==> src/rtl/ecc_secded_decoder_pipe_if.sv <==
// Streaming port bundle for the pipelined SECDED decoder: input/output handshakes,
// decode results and the error-event counters.
interface ecc_secded_decoder_pipe_if #(
  parameter int unsigned data_bit_width      = 64,
  parameter int unsigned redundant_bit_width = 8,
  parameter int unsigned cnt_width           = 16
);
  localparam int unsigned code_width = data_bit_width + redundant_bit_width;

  logic                           in_valid;
  logic                           in_ready;
  logic [code_width-1:0]          in_data;
  logic                           out_valid;
  logic                           out_ready;
  logic [data_bit_width-1:0]      out_data;
  logic [1:0]                     out_err;
  logic [redundant_bit_width-2:0] out_syndrome;
  logic                           cnt_clr;
  logic [cnt_width-1:0]           cnt_corr;
  logic [cnt_width-1:0]           cnt_uncorr;

  modport master (
    output in_valid, in_data, out_ready, cnt_clr,
    input  in_ready, out_valid, out_data, out_err, out_syndrome, cnt_corr, cnt_uncorr
  );

  modport slave (
    input  in_valid, in_data, out_ready, cnt_clr,
    output in_ready, out_valid, out_data, out_err, out_syndrome, cnt_corr, cnt_uncorr
  );
endinterface

==> src/rtl/ecc_secded_decoder_pipe.sv <==
// Two-stage SECDED Hamming decoder: S1 registers codeword/syndrome/parity, S2 classifies,
// corrects and registers the result. Saturating counters track corrected/uncorrectable words.
module ecc_secded_decoder_pipe #(
  parameter int unsigned data_bit_width      = 64,
  parameter int unsigned redundant_bit_width = 8,
  parameter int unsigned cnt_width           = 16
) (
  input logic                      clk,
  input logic                      rst,
  ecc_secded_decoder_pipe_if.slave bus
);
  localparam int unsigned code_width = data_bit_width + redundant_bit_width;
  localparam int unsigned syn_width  = redundant_bit_width - 1;

  // k-th non-power-of-two position at index >= 3
  function automatic int unsigned data_pos(int unsigned k);
    int unsigned pos;
    int unsigned cnt;
    pos = 3;
    cnt = 0;
    for (int unsigned i = 3; i < code_width; i++) begin
      if ((i & (i - 1)) != 0) begin
        if (cnt == k) pos = i;
        cnt++;
      end
    end
    return pos;
  endfunction

  logic                      s1_valid_q;
  logic [code_width-1:0]     s1_code_q;
  logic [syn_width-1:0]      s1_syn_q;
  logic                      s1_par_q;
  logic                      out_valid_q;
  logic [data_bit_width-1:0] out_data_q;
  logic [1:0]                out_err_q;
  logic [syn_width-1:0]      out_syn_q;
  logic [cnt_width-1:0]      cnt_corr_q;
  logic [cnt_width-1:0]      cnt_uncorr_q;

  logic                      s1_adv;
  logic                      s2_adv;
  logic [syn_width-1:0]      in_syn;
  logic                      in_par;
  logic [code_width-1:0]     flip_mask;
  logic [code_width-1:0]     fixed;
  logic [1:0]                err;
  logic [data_bit_width-1:0] data;
  logic                      hs;

  assign s2_adv      = !out_valid_q || bus.out_ready;
  assign s1_adv      = !s1_valid_q || s2_adv;
  assign bus.in_ready = s1_adv;

  always_comb begin
    in_syn = '0;
    for (int unsigned i = 1; i < code_width; i++) begin
      if (bus.in_data[i]) in_syn ^= syn_width'(i);
    end
    in_par = ^bus.in_data;
  end

  always_ff @(posedge clk or posedge rst) begin
    if (rst) begin
      s1_valid_q <= 1'b0;
      s1_code_q  <= '0;
      s1_syn_q   <= '0;
      s1_par_q   <= 1'b0;
    end else if (s1_adv) begin
      s1_valid_q <= bus.in_valid;
      if (bus.in_valid) begin
        s1_code_q <= bus.in_data;
        s1_syn_q  <= in_syn;
        s1_par_q  <= in_par;
      end
    end
  end

  for (genvar i = 0; i < code_width; i++) begin : g_flip
    assign flip_mask[i] = (i != 0) && (s1_syn_q == syn_width'(i));
  end

  always_comb begin
    fixed = s1_code_q;
    err   = 2'b00;
    if (!s1_par_q) begin
      err = (s1_syn_q == '0) ? 2'b00 : 2'b10;
    end else if (s1_syn_q == '0) begin
      err = 2'b01;
    end else if (32'(s1_syn_q) < code_width) begin
      err   = 2'b01;
      fixed = s1_code_q ^ flip_mask;
    end else begin
      err = 2'b11;
    end
  end

  for (genvar k = 0; k < data_bit_width; k++) begin : g_extract
    assign data[k] = fixed[data_pos(k)];
  end

  always_ff @(posedge clk or posedge rst) begin
    if (rst) begin
      out_valid_q <= 1'b0;
      out_data_q  <= '0;
      out_err_q   <= 2'b00;
      out_syn_q   <= '0;
    end else if (s2_adv) begin
      out_valid_q <= s1_valid_q;
      if (s1_valid_q) begin
        out_data_q <= data;
        out_err_q  <= err;
        out_syn_q  <= s1_syn_q;
      end
    end
  end

  assign hs = out_valid_q && bus.out_ready;

  // Clear wins over a coincident counted event.
  always_ff @(posedge clk or posedge rst) begin
    if (rst) begin
      cnt_corr_q   <= '0;
      cnt_uncorr_q <= '0;
    end else if (bus.cnt_clr) begin
      cnt_corr_q   <= '0;
      cnt_uncorr_q <= '0;
    end else begin
      if (hs && (out_err_q == 2'b01) && !(&cnt_corr_q)) begin
        cnt_corr_q <= cnt_corr_q + cnt_width'(1);
      end
      if (hs && out_err_q[1] && !(&cnt_uncorr_q)) begin
        cnt_uncorr_q <= cnt_uncorr_q + cnt_width'(1);
      end
    end
  end

  assign bus.out_valid    = out_valid_q;
  assign bus.out_data     = out_data_q;
  assign bus.out_err      = out_err_q;
  assign bus.out_syndrome = out_syn_q;
  assign bus.cnt_corr     = cnt_corr_q;
  assign bus.cnt_uncorr   = cnt_uncorr_q;
endmodule

==> src/flat_wrapper.sv <==
// flat-port wrapper written by rule: the top's interface ports become plain ports
module ecc_secded_decoder_pipe_flat 
#(
  parameter int unsigned data_bit_width      = 64,
  parameter int unsigned redundant_bit_width = 8,
  parameter int unsigned cnt_width           = 16
)
  (clk, rst, bus_in_valid, bus_in_data, bus_out_ready, bus_cnt_clr, bus_in_ready, bus_out_valid, bus_out_data, bus_out_err, bus_out_syndrome, bus_cnt_corr, bus_cnt_uncorr);
  ecc_secded_decoder_pipe_if #(.data_bit_width(data_bit_width), .redundant_bit_width(redundant_bit_width), .cnt_width(cnt_width)) bus_i ();
  input logic clk;
  input logic rst;
  input wire logic [$bits(bus_i.in_valid)-1:0] bus_in_valid;
  input wire logic [$bits(bus_i.in_data)-1:0] bus_in_data;
  input wire logic [$bits(bus_i.out_ready)-1:0] bus_out_ready;
  input wire logic [$bits(bus_i.cnt_clr)-1:0] bus_cnt_clr;
  output wire logic [$bits(bus_i.in_ready)-1:0] bus_in_ready;
  output wire logic [$bits(bus_i.out_valid)-1:0] bus_out_valid;
  output wire logic [$bits(bus_i.out_data)-1:0] bus_out_data;
  output wire logic [$bits(bus_i.out_err)-1:0] bus_out_err;
  output wire logic [$bits(bus_i.out_syndrome)-1:0] bus_out_syndrome;
  output wire logic [$bits(bus_i.cnt_corr)-1:0] bus_cnt_corr;
  output wire logic [$bits(bus_i.cnt_uncorr)-1:0] bus_cnt_uncorr;
  assign bus_i.in_valid = bus_in_valid;
  assign bus_i.in_data = bus_in_data;
  assign bus_i.out_ready = bus_out_ready;
  assign bus_i.cnt_clr = bus_cnt_clr;
  assign bus_in_ready = bus_i.in_ready;
  assign bus_out_valid = bus_i.out_valid;
  assign bus_out_data = bus_i.out_data;
  assign bus_out_err = bus_i.out_err;
  assign bus_out_syndrome = bus_i.out_syndrome;
  assign bus_cnt_corr = bus_i.cnt_corr;
  assign bus_cnt_uncorr = bus_i.cnt_uncorr;
  ecc_secded_decoder_pipe #(.data_bit_width(data_bit_width), .redundant_bit_width(redundant_bit_width), .cnt_width(cnt_width)) u_core (.clk(clk), .rst(rst), .bus(bus_i));
endmodule
==> config.mk <==
export PLATFORM = ihp-sg13g2
export DESIGN_NAME = ecc_secded_decoder_pipe_flat
export DESIGN_NICKNAME = d
export VERILOG_FILES = /design/src/rtl/ecc_secded_decoder_pipe_if.sv /design/src/rtl/ecc_secded_decoder_pipe.sv /design/src/flat_wrapper.sv
export SDC_FILE = /design/constraint.sdc
export NUM_CORES = 1
export LEC_CHECK = 0
export BUFFER_PORTS_ARGS = -buffer_cell sg13g2_buf_2
export CAP_MARGIN = 20
export CORE_MARGIN = 17
export CORE_UTILIZATION = 61
export CTS_CLUSTER_SIZE = 7
export DETAILED_ROUTE_END_ITERATION = 7
export HOLD_SLACK_MARGIN = 0.15
export PLACE_DENSITY = 0.88
export SETUP_SLACK_MARGIN = 0.02
export SYNTH_ARGS = -nofsm -noshare
export SYNTH_HDL_FRONTEND = slang
export SYNTH_SLANG_ARGS = --single-unit
==> constraint.sdc <==
create_clock -name clk -period 12.15 [get_ports clk]
set_input_delay 2.43 -clock clk [delete_from_list [all_inputs] [get_ports clk]]
set_output_delay 2.43 -clock clk [all_outputs]
set_load 0.02 [all_outputs]
Word level (Yosys, flattened, before mapping)
Cells that the tools add are included.
- bits of input ports: 77
- output and inout port bits: 107
- word-level logic and storage cells: 257
- bits in registers: 187
- magnitude comparators: 1
- bitwise operators: 71
- equal/unequal tests: 72
- add/subtract/negate cells: 2
- muxes and demuxes: 82
- reductions and logical operators: 19
- operators with widths (operator ; count):
    == test 7 x 6 -> 1 bit, second input constant ; 32
    two-way mux 72 bit ; 3
    two-way mux 6 bit ; 32
    == test 7 x 5 -> 1 bit, second input constant ; 16
    two-way mux 5 bit ; 16
    XOR reduction 72 bit ; 1
    XOR 72 bit ; 1
    inverter 3 bit ; 23
    two-way mux 16 bit ; 4
    inverter 4 bit ; 16
    == test 7 x 4 -> 1 bit, second input constant ; 8
    == test 7 bit, second input constant ; 8
    two-way mux 7 bit ; 8
    inverter 2 bit ; 18
    adder 16 x 1 -> 16 bit, second input constant ; 2
    two-way mux 4 bit ; 8
    AND reduction 16 bit ; 2
    inverter 5 bit ; 6
    == test 7 x 3 -> 1 bit, second input constant ; 4
    == test 7 x 2 -> 1 bit, second input constant ; 2
    two-way mux 2 bit ; 6
    two-way mux 3 bit ; 4
    == test 7 x 1 -> 1 bit, second input constant ; 1
    zero test 7 bit ; 1
    other kinds (10) ; 25

Longest topological paths before layout
Gate-level depths: netlist (run 1).
- depth after elaboration: 135
- mapped depth: 9
- depth with buffers taken out: 8

Worst setup path before layout (run 1)
Ideal clock, no wire load.
- path type: input-to-output
- start point: input port bus_out_ready
- end point: output port bus_in_ready
- slack: 7.069 ns
- data required time: 9.720 ns
- cell stages on the path: 1
- arrival: 2.651 ns
- path buffers: 0
- path through: nand3b_1
- word-level cells in the longest chain between the ends: 2
- RTL lines (item ; RTL line ; RTL):
    from (decl) ; flat_wrapper.sv:14 ; input wire logic [$bits(bus_i.out_ready)-1:0] bus_out_ready;
    logical OR 1 bit ; ecc_secded_decoder_pipe.sv:51 ; assign s2_adv = !out_valid_q || bus.out_ready;
    logical OR 1 bit ; ecc_secded_decoder_pipe.sv:52 ; assign s1_adv = !s1_valid_q || s2_adv;
    to (decl) ; flat_wrapper.sv:16 ; output wire logic [$bits(bus_i.in_ready)-1:0] bus_in_ready;
Every way passes these cells.

Final worst setup path (run 1)
Same ends and word-level chain as after synthesis.

==> impl_metrics.py, run 1 <==
metrics = {
    "run_status": {
        "outcome": "finished with violations",
        "violations": "max-fanout violations",
    },
    "die": {
        "tap-cell-count": 0,
        "num_rows": 43,
        "core_sq_um": 26800,
        "start_util_pct": 62.2,
        "die_w_um": 199,
        "die_h_um": 199,
        "io_pins": 184,
        "dieArea_sq_um": 39700,
    },
    "routing": {
        "vias": 6785,
        "routed_wl_um": 34500,
        "drt_first_pass_iters": 4,
        "avgViaCountPerCell": 5.92,
        "wl_per_cell_um": 30.1,
        "drc": 0,
        "drtAntennaViolNets": 0,
        "drt_iter0_drc": 358,
    },
    "synth": {
        "synth_comb_area_leader": "XOR/XNOR gates",
        "yosysSeqAreaShare_pct": 52.7,
        "ys_warn_count": 1,
        "muxShareOfSynthArea_pct": 8.31,
        "synth_top_flop_cell": "dfrbpq_1",
        "yosys.area.top_type": "dfrbpq_1",
        "ys_seq_elements": 179,
        "synthSimpleGateAreaFrac_pct": 12.7,
        "syn_inst": 874,
        "synth_top_area_share_pct": 52.7,
        "yosysMostFrequentCell": "xnor2_1",
        "ys_types": 30,
        "syn_nets": 951,
        "yosys.area_share.xor_xnor_pct": 19.7,
        "synth_common_cells": "183 x xnor2_1, 179 x dfrbpq_1, 97 x nand2_1",
        "synth_compound_area_share_pct": 4.31,
        "syn_area_per_cell_sq_um": 19.0,
        "synthTopCellsByArea": "dfrbpq_1 53%, xnor2_1 16%, mux2_1 8.1%, nand2_1 4.2%, o21ai_1 4.0%",
        "synth_area_sq_um": 16600,
    },
    "sta": {
        "finalMaxSlewViolations": 0,
        "tightest_slew_ns": 0.475,
        "finalCriticalPeriod_ns": 5.22,
        "setup_tns_ns": 0,
        "clock_skew_ns": 0.00479,
        "hold_violations": 0,
        "drv_fanout": 1,
        "min_period_over_period_pct": 43.0,
        "hold_ws_ns": 0.282,
        "fmax_ghz": 0.191,
        "maxSlewHeadroom_pct": 81.1,
        "setup_viol": 0,
        "rsz0062_at_grt": "no",
    },
    "clocking": {
        "holdBufCountCts": 0,
        "post-cts-setup-buffer-count": 0,
        "insertion_delay_ns": 0.37,
        "post_cts_resize_count": 0,
        "cts_sinks": 179,
        "htreeDepth": 5,
        "clockBufferDepth": 3,
        "clk_pin_slew_ns": 0.03,
        "cts-root-buf": "buf_8",
        "cts_tree": "done",
        "cts_buffers": 49,
    },
    "layout": {
        "fin_nets": 1212,
        "n_antenna_cell": 0,
        "layout-drive-gt1-share_pct": 21.2,
        "areaGrowthSynthToFinish_pct": 20.5,
    },
    "power": {
        "finalPower_mw": 1.94,
        "peakVddDrop_mv": 2.14,
        "power_density_nw_per_um2": 96.6,
        "leakage_nw": 579,
    },
    "global_routing": {
        "overflow": 0,
        "grt_max_degree": 17,
        "grt_pass1_vias": 7119,
        "grt_pass1_wl_um": 51300,
        "antenna_found_initial": 0,
        "track_usage_pct": 11.4,
    },
    "placed_design": {
        "hpwl_um": 27100,
        "port_buffers": 183,
        "gp_congestion": 0.550,
    },
    "setup_path": {
        "cp-end-kind": "output pin",
        "critPathSlowestCell": "nand3b_1",
        "cp_max_fo": 4,
        "crit_arrival_ns": 2.79,
        "crit_top_cell": "buf_2",
        "cp_num_buf_inv": 2,
        "critical_path_required_ns": 9.72,
        "worst_setup_path_start_kind": "input port",
        "timing_worst_setup_path_type": "input port to output pin",
        "cpLargestDelayFamily": "buffers and inverters",
        "max_stage_delay_ns": 0.15,
        "crit_chain": "buf_2 > nand3b_1 > buf_2",
    },
    "worst_hold_path": {
        "min_path_type": "flop to flop",
    },
    "run": {
        "cap_violations": 0,
    },
}
==> registers in the layout, summed over array words and instances, names as in the netlist <==
name / flops
u_core.bus.out_data: 64
u_core.bus.out_valid: 1
u_core.bus.out_syndrome: 7
u_core.s1_syn_q: 7
u_core.bus.cnt_uncorr: 16
u_core.bus.out_err: 2
u_core.bus.cnt_corr: 16
u_core.s1_code_q: 64
u_core.s1_valid_q: 1
u_core.s1_par_q: 1
==> stage by stage <==
| step | instance area [sq um] | util (%) | setup WS, ns | std cells |
|---|---|---|---|---|
| 2_1_floorplan | 16600 | - | 6.47 | 874 |
| 4_1_cts | 20100 | 75.0 | 6.94 | 1146 |
| 3_3_place_gp | 18500 | 69.1 | 6.95 | 1084 |
| 6_report | 20100 | 75.0 | 6.93 | 1146 |
| 5_1_grt | 20100 | 75.0 | 6.92 | 1146 |
| 3_5_place_dp | 18500 | 69.1 | 6.94 | 1084 |
==> final timing paths <==
kind                       cells past startpoint                    start  slack [ns]                   endpoint
max in group asynchronous                      8                      rst        8.29       u_core.s1_code_q[19]
min                                            2  u_core.bus.out_data[48]        0.28    u_core.bus.out_data[48]
min in group asynchronous                      2                      rst        2.38  u_core.bus.cnt_uncorr[11]
max reg2reg                                    8     u_core.bus.out_valid       10.23       u_core.s1_code_q[56]
min reg2reg                                    2  u_core.bus.out_data[48]        0.28    u_core.bus.out_data[48]
max                                            3            bus_out_ready        6.93               bus_in_ready
==> cells in the final DEF, fill, tap and decap left out <==
cell / Yosys / final
buf_2: 2 / 183
nor2_2: 6 / 6
nand3_1: 21 / 21
a221oi_1: 1 / 1
xor2_1: 43 / 43
mux2_2: 2 / 2
a21o_1: 1 / 1
buf_16: 0 / 16
nor3_2: 1 / 1
or2_1: 1 / 1
and3_2: 1 / 1
xnor2_1: 183 / 183
mux2_1: 74 / 74
nand4_1: 9 / 9
and2_1: 8 / 8
nor2b_1: 14 / 14
and4_1: 3 / 3
buf_1: 43 / 73
inv_1: 8 / 21
buf_8: 0 / 33
and3_1: 2 / 2
a21oi_1: 3 / 3
dfrbpq_1: 179 / 179
nand2b_1: 4 / 4
nor3_1: 4 / 4
or3_1: 1 / 1
nand3b_1: 2 / 2
and2_2: 1 / 1
o21ai_1: 73 / 73
nor2_1: 86 / 86
nand2_1: 97 / 97
==> tightest hold or removal path: cells and delay by family, from the launching register on <==
kind               cells  cell delay, ns
and+or+nand+nor        1            0.04
AOI/OAI and AO/OA      1            0.04
DFF                    1            0.18
==> where the power goes <==
part / internal (mW) / switching (mW)
clock: 0.394 / 0.188
sequential: 0.931 / 0.0490
combinational: 0.166 / 0.209
total: 1.49 / 0.447
==> cell type report <==
| cell class | count | area, sq um |
|---|---|---|
| Sequential cell | 179 | 8770 |
| Multi-Input combinational cell | 641 | 7490 |
| Fill cell | 1079 | 6690 |
| Timing Repair Buffer | 256 | 2190 |
| Clock buffer | 49 | 1500 |
| Clock inverter | 13 | 70.8 |
| Inverter | 8 | 43.5 |
==> logic make-up after synthesis <==
group           after synthesis
simple gates                261
mux                          76
compound gates               78
xor+xnor                    226
flops                       179
buf+inv                      54
==> layer usage <==
layer | vias to the layer above | part of all wire (%) | GRT usage (%) | wire length, um
Metal5 | - | 0.21 | 0 | 74
Metal2 | 3130 | 52 | 28.0 | 17800
Metal4 | 7 | 3.8 | 0.458 | 1330
Metal3 | 122 | 44 | 18.3 | 15300
Metal1 | 3526 | - | - | -
No activity file was read; power rests on OpenSTA's default activity.
==> inputs of run 2 (changes only) <==
- ABC_AREA: unset -> 1
- CORE_UTILIZATION: 61 -> 51
- PLACE_DENSITY: 0.88 -> 0.78
- clock period: 12.15 -> 4.3 ns (I/O delays scaled with it)
==> run 2 against run 1 <==
Against the previous run: the flow still finishes with violations (max-fanout violations); die area grew 21%; combinational power grew to 3.4 times the previous value; global-route usage decreased by 1.2 points; first-iteration DRC count is 19% higher; critical path depth grew 10; critical path type is now flop to flop; sequential share of layout area is 1.8 points lower; final cell count increased by 13%; count of clock-buffer cells in the layout unchanged; setup slack worse by 4.9 ns; worst hold slack improved by 0.0070 ns; design area grew 4.2%; clock power rose to 2.8 times the previous value.
==> impl_metrics.py, run 2 <==
metrics = {
    "synth": {
        "syn_nets": 1097,
        "ys_seq_elements": 179,
        "synth_top_flop_cell": "dfrbpq_1",
        "synth_area_sq_um": 17500,
        "syn_inst": 1020,
        "synthTopCellsByArea": "dfrbpq_1 50%, xnor2_1 13%, mux2_1 5.7%, nand2_1 5.2%, nor2_1 5.1%",
        "syn_area_per_cell_sq_um": 17.1,
        "synth_top_area_share_pct": 50.1,
        "ys_warn_count": 1,
        "synth_common_cells": "179 x dfrbpq_1, 162 x xnor2_1, 126 x nand2_1",
        "yosys.area.top_type": "dfrbpq_1",
        "yosysMostFrequentCell": "dfrbpq_1",
        "yosysSeqAreaShare_pct": 50.1,
        "ys_types": 23,
    },
    "placed_design": {
        "gp_congestion": 0.564,
        "port_buffers": 183,
        "hpwl_um": 30100,
        "dp.cells": 1236,
    },
    "setup_path": {
        "critPathSlowestCell": "nand4_1",
        "max_stage_delay_ns": 0.32,
        "critical_path_required_ns": 4.55,
        "timing_worst_setup_path_type": "flop to flop",
        "cp-end-kind": "flop",
        "worst_setup_path_start_kind": "flop",
        "crit_chain": "nand2_2 > nor3_2 > nand4_1 > nor3_2 > nand4_1 > nor3_2 > nand3_1 > buf_1 > buf_1 > buf_1 > nand3_1 > nand2_1 > nor2_1",
        "crit_arrival_ns": 2.56,
        "cp_max_fo": 8,
    },
    "sta": {
        "setup_tns_ns": 0,
        "drv_fanout": 1,
        "tightest_slew_ns": 0.664,
        "maxSlewHeadroom_pct": 73.5,
        "clock_skew_ns": 0.00632,
        "setup_viol": 0,
        "min_period_over_period_pct": 53.8,
        "fmax_ghz": 0.432,
        "finalMaxSlewViolations": 0,
        "finalCriticalPeriod_ns": 2.31,
        "rsz0062_at_grt": "no",
        "hold_violations": 0,
    },
    "clocking": {
        "insertion_delay_ns": 0.37,
        "cts_buffers": 49,
        "cts_tree": "done",
        "post-cts-setup-buffer-count": 0,
        "clockBufferDepth": 3,
        "cts_sinks": 179,
        "holdBufCountCts": 0,
        "clk_pin_slew_ns": 0.03,
        "post_cts_resize_count": 0,
        "htreeDepth": 5,
        "cts-root-buf": "buf_8",
    },
    "die": {
        "die_h_um": 219,
        "core_sq_um": 33500,
        "dieArea_sq_um": 48000,
        "tap-cell-count": 0,
        "io_pins": 184,
        "die_w_um": 219,
        "num_rows": 48,
        "start_util_pct": 52.2,
    },
    "routing": {
        "drtAntennaViolNets": 0,
        "routed_wl_um": 37100,
        "drt_iter0_drc": 426,
        "avgViaCountPerCell": 5.83,
        "drc": 0,
        "wl_per_cell_um": 28.6,
        "drt_first_pass_iters": 4,
        "vias": 7569,
    },
    "global_routing": {
        "track_usage_pct": 10.3,
        "overflow": 0,
        "grt_max_degree": 17,
        "grt_pass1_wl_um": 56100,
        "grt_pass1_vias": 7977,
        "antenna_found_initial": 0,
    },
    "layout": {
        "layout-drive-gt1-share_pct": 18.7,
        "finalNonFillerCells": 1298,
        "final_common_cell": "buf_2",
        "num-fill-cells": 1707,
        "mostFrequentLayoutCells": "184 x buf_2, 179 x dfrbpq_1, 162 x xnor2_1, 126 x nand2_1, 122 x nor2_1",
        "areaGrowthSynthToFinish_pct": 19.5,
        "fin_nets": 1364,
        "n_antenna_cell": 0,
    },
    "power": {
        "finalPower_mw": 5.80,
        "leakage_nw": 925,
        "peakVddDrop_mv": 5.89,
        "power_density_nw_per_um2": 278,
    },
    "run_status": {
        "outcome": "finished with violations",
        "violations": "max-fanout violations",
    },
    "worst_hold_path": {
        "min_path_type": "flop to flop",
    },
    "run": {
        "cap_violations": 0,
    },
}
## run 2: metrics by stage
stage / cell area [sq um] / utilization [%] / worst slack, ns / hold WS (ns)
6_report: 20900 / 62.3 / 1.99 / 0.289
5_1_grt: 20900 / 62.3 / 1.75 / 0.313
4_1_cts: 20900 / 62.3 / 2.01 / 0.292
3_5_place_dp: 19300 / 57.7 / 1.90 / 0.282
3_3_place_gp: 19300 / 57.7 / 1.95 / 0.280
2_1_floorplan: 17500 / - / 0.192 / 0.278
## run 2: area by class of cell
cell class / count / area [sq um] / share of cell area, %
clock buffer: 49 / 1500 / 7.19
clock inverter: 13 / 70.8 / 0.338
inverter: 66 / 359 / 1.72
multi-input combinational: 727 / 7950 / 38.0
sequential: 179 / 8770 / 41.9
timing repair buffer: 264 / 2250 / 10.8
## run 2: critical path: cells and delay by family (launching register included)
| family | cells | cell delay (ns) |
|---|---|---|
| AND/OR/NAND/NOR | 10 | 1.48 |
| flip-flops | 1 | 0.24 |
| buffers and inverters | 3 | 0.47 |
## run 2: worst paths after layout
| path | endpoint | slack [ns] | from | depth (start not counted) |
|---|---|---|---|---|
| max in group asynchronous | u_core.bus.out_data[49] | 2.42 | rst | 6 |
| worst min-delay path | u_core.bus.out_syndrome[0] | 0.29 | u_core.bus.out_syndrome[0] | 2 |
| worst max register to register | u_core.bus.cnt_corr[3] | 1.99 | u_core.bus.cnt_corr[1] | 13 |
| worst min register to register | u_core.bus.out_syndrome[0] | 0.29 | u_core.bus.out_syndrome[0] | 2 |
| min in group asynchronous | u_core.s1_code_q[40] | 0.84 | rst | 2 |
| worst max-delay path | u_core.bus.cnt_corr[3] | 1.99 | u_core.bus.cnt_corr[1] | 13 |
## run 2: cells by family after synthesis
family                 after synthesis  share of synthesized area [%]
AO/OA/AOI/OAI                      105                           5.45
XOR/XNOR                           223                           18.5
buffers and inverters              114                           4.40
flip-flops                         179                           50.1
multiplexers                        55                           5.71
AND/OR/NAND/NOR                    344                           15.8
## run 2: routing by layer
metal	wire [um]	global-route usage (%)	part of all wire (%)	vias to the layer above
Metal1	-	-	-	3965
Metal2	18700	24.7	50	3450
Metal3	17100	16.9	46	152
Metal4	1240	0.247	3.3	2
Metal5	15	0	0.040	-
## run 2: report_power, final
part           internal [mW]  total (mW)  switching (mW)
registers               2.72        2.88           0.167
clock network           1.11        1.65           0.539
logic                  0.519        1.27           0.748
total                   4.35        5.80            1.45
==> inputs of run 3 (changes only) <==
- CORE_UTILIZATION: 51 -> 57
- PLACE_DENSITY: 0.78 -> 0.83
- clock period: 4.3 -> 2.24 ns (I/O delays scaled with it)
==> run 3 against run 2 <==
Against the previous run: critical path depth unchanged; the flow still finishes with violations (max-fanout violations); sequential power is 92% higher; via count up 4.0%; count of clock-buffer cells in the layout did not move; sequential cell count unchanged; clock skew is 0.0016 ns higher; maximum frequency is 7.1% higher; die area decreased by 8.9%; global-route usage up 1.1 points; non-clock buffer count increased by 31; register-to-register slack lost 1.9 ns; largest cell class unchanged.
==> impl_metrics.py, run 3 (synthesis results as in run 2) <==
metrics = {
    "run_status": {
        "outcome": "finished with violations",
        "violations": "max-fanout violations",
    },
    "power": {
        "finalPower_mw": 11.2,
        "p_switching_mw": 2.81,
        "leakage_nw": 699,
        "p_sw_share_pct": 25.1,
        "power.share.sequential_pct": 49.4,
        "internal_power_mw": 8.38,
        "power_density_nw_per_um2": 527,
        "p_comb_share_pct": 22.3,
        "clockPowerShare_pct": 28.3,
        "peakVddDrop_mv": 9.33,
    },
    "die": {
        "start_util_pct": 58.9,
        "tap-cell-count": 0,
        "die_w_um": 209,
        "dieArea_sq_um": 43800,
        "core_sq_um": 29700,
        "num_rows": 45,
        "die_h_um": 209,
        "io_pins": 184,
    },
    "clocking": {
        "clockBufferDepth": 3,
        "htreeDepth": 5,
        "holdBufCountCts": 0,
        "clk_pin_slew_ns": 0.03,
        "cts_tree": "done",
        "cts_buffers": 49,
        "cts-root-buf": "buf_8",
        "cts_sinks": 179,
        "insertion_delay_ns": 0.38,
    },
    "global_routing": {
        "overflow": 0,
        "track_usage_pct": 11.3,
        "grt_pass1_vias": 8033,
        "grt_pass1_wl_um": 56900,
        "grt_max_degree": 17,
        "antenna_found_initial": 0,
    },
    "routing": {
        "drc": 0,
        "vias": 7875,
        "routed_wl_um": 37900,
        "drt_iter0_drc": 502,
        "drtAntennaViolNets": 0,
        "avgViaCountPerCell": 5.93,
        "drt_first_pass_iters": 4,
        "wl_per_cell_um": 28.5,
    },
    "sta": {
        "clock_skew_ns": 0.00792,
        "tightest_slew_ns": 0.681,
        "hold_ws_ns": 0.252,
        "fmax_ghz": 0.463,
        "setup_viol": 0,
        "finalMaxSlewViolations": 0,
        "hold_violations": 0,
        "finalCriticalPeriod_ns": 2.16,
        "setup_tns_ns": 0,
        "maxSlewHeadroom_pct": 72.8,
        "min_period_over_period_pct": 96.4,
        "drv_fanout": 1,
    },
    "placed_design": {
        "placed_cell_area_sq_um": 19600,
        "hpwl_um": 29800,
        "port_buffers": 183,
        "gp_congestion": 0.555,
    },
    "worst_hold_path": {
        "min_path_type": "input port to flop",
        "hold_start": "bus_cnt_clr",
    },
    "layout": {
        "final_common_cell": "buf_2",
        "fin_nets": 1395,
        "areaGrowthSynthToFinish_pct": 21.5,
        "n_antenna_cell": 0,
        "layout-drive-gt1-share_pct": 19.8,
        "mostFrequentLayoutCells": "196 x buf_2, 179 x dfrbpq_1, 162 x xnor2_1, 126 x nand2_1, 122 x nor2_1",
        "stdcell_area_sq_um": 21300,
    },
    "setup_path": {
        "reg2reg_slack_ns": 0.08,
        "cp-startpoint": "u_core.bus.cnt_corr[0]",
        "timing_worst_setup_path_type": "flop to flop",
        "critical_path_required_ns": 2.48,
        "cp-end-kind": "flop",
        "cp_max_fo": 8,
        "worstReg2RegStart": "u_core.bus.cnt_corr[0]",
        "worst_setup_path_start_kind": "flop",
        "crit_arrival_ns": 2.40,
    },
    "run": {
        "cap_violations": 0,
    },
}
## run 3: cell count changes in the layout (fill, tap and decap cells not counted), sizes merged
cell  before  now
buf      313  344
## run 3: critical path, cell delays in order, from the launching register on
cell	delay (ns)
dfrbpq_1	0.24
nand2_2	0.10
nor3_2	0.13
nand4_1	0.11
buf_2	0.12
nor3_2	0.18
nand4_1	0.30
nor3_2	0.18
nand3_1	0.15
buf_1	0.16
buf_2	0.14
nand3_1	0.05
nand2_1	0.06
nor2_1	0.09
## run 3: cell type report
class,count,area (sq um)
fill,1254,8470
multi-input combinational,727,7950
clock buffer,49,1500
timing repair buffer,295,2590
inverter,66,361
sequential,179,8770
clock inverter,13,70.8
## run 3: power by group through the flow
stage	sequential, mW	combinational (mW)	clock, mW
2_1_floorplan	5.75	1.35	0
3_3_place_gp	5.54	2.43	0
3_5_place_dp	5.55	2.47	0
4_1_cts	5.52	2.50	3.18
5_1_grt	5.58	2.72	3.32
6_report	5.52	2.50	3.17
## run 3: per-stage QoR
| stage | std cells | setup WS [ns] | utilization [%] |
|---|---|---|---|
| after global routing | 1329 | -0.0417 | 71.5 |
| after global placement | 1255 | 0.339 | 65.9 |
| after CTS | 1317 | 0.0946 | 71.2 |
| after floorplan | 1020 | 0.0379 | - |
| final | 1329 | 0.0813 | 71.5 |
| after detailed placement | 1255 | 0.101 | 65.9 |
## run 3: final timing paths
kind | endpoint | cells past startpoint
setup / recovery | u_core.bus.cnt_corr[4] | 13
hold / removal | u_core.bus.cnt_corr[15] | 2
setup reg to reg | u_core.bus.cnt_corr[4] | 13
hold reg to reg | u_core.bus.out_syndrome[4] | 2
max in group asynchronous | u_core.s1_code_q[59] | 5
min in group asynchronous | u_core.s1_code_q[50] | 2
## run 3: timing repair
item / CTS / global route
endpoints found under the setup margin: 0 / 19
gates resized for setup: 0 / 1
setup buffers: 0 / 12
endpoints found under the hold margin: 0 / 0
## run 3: per-layer routing
metal	vias to the layer above	routed length [um]	track usage [%]
Metal5	-	0	0
Metal4	0	1800	0.391
Metal2	3591	19600	28.7
Metal3	251	16500	17.6
Metal1	4033	-	-
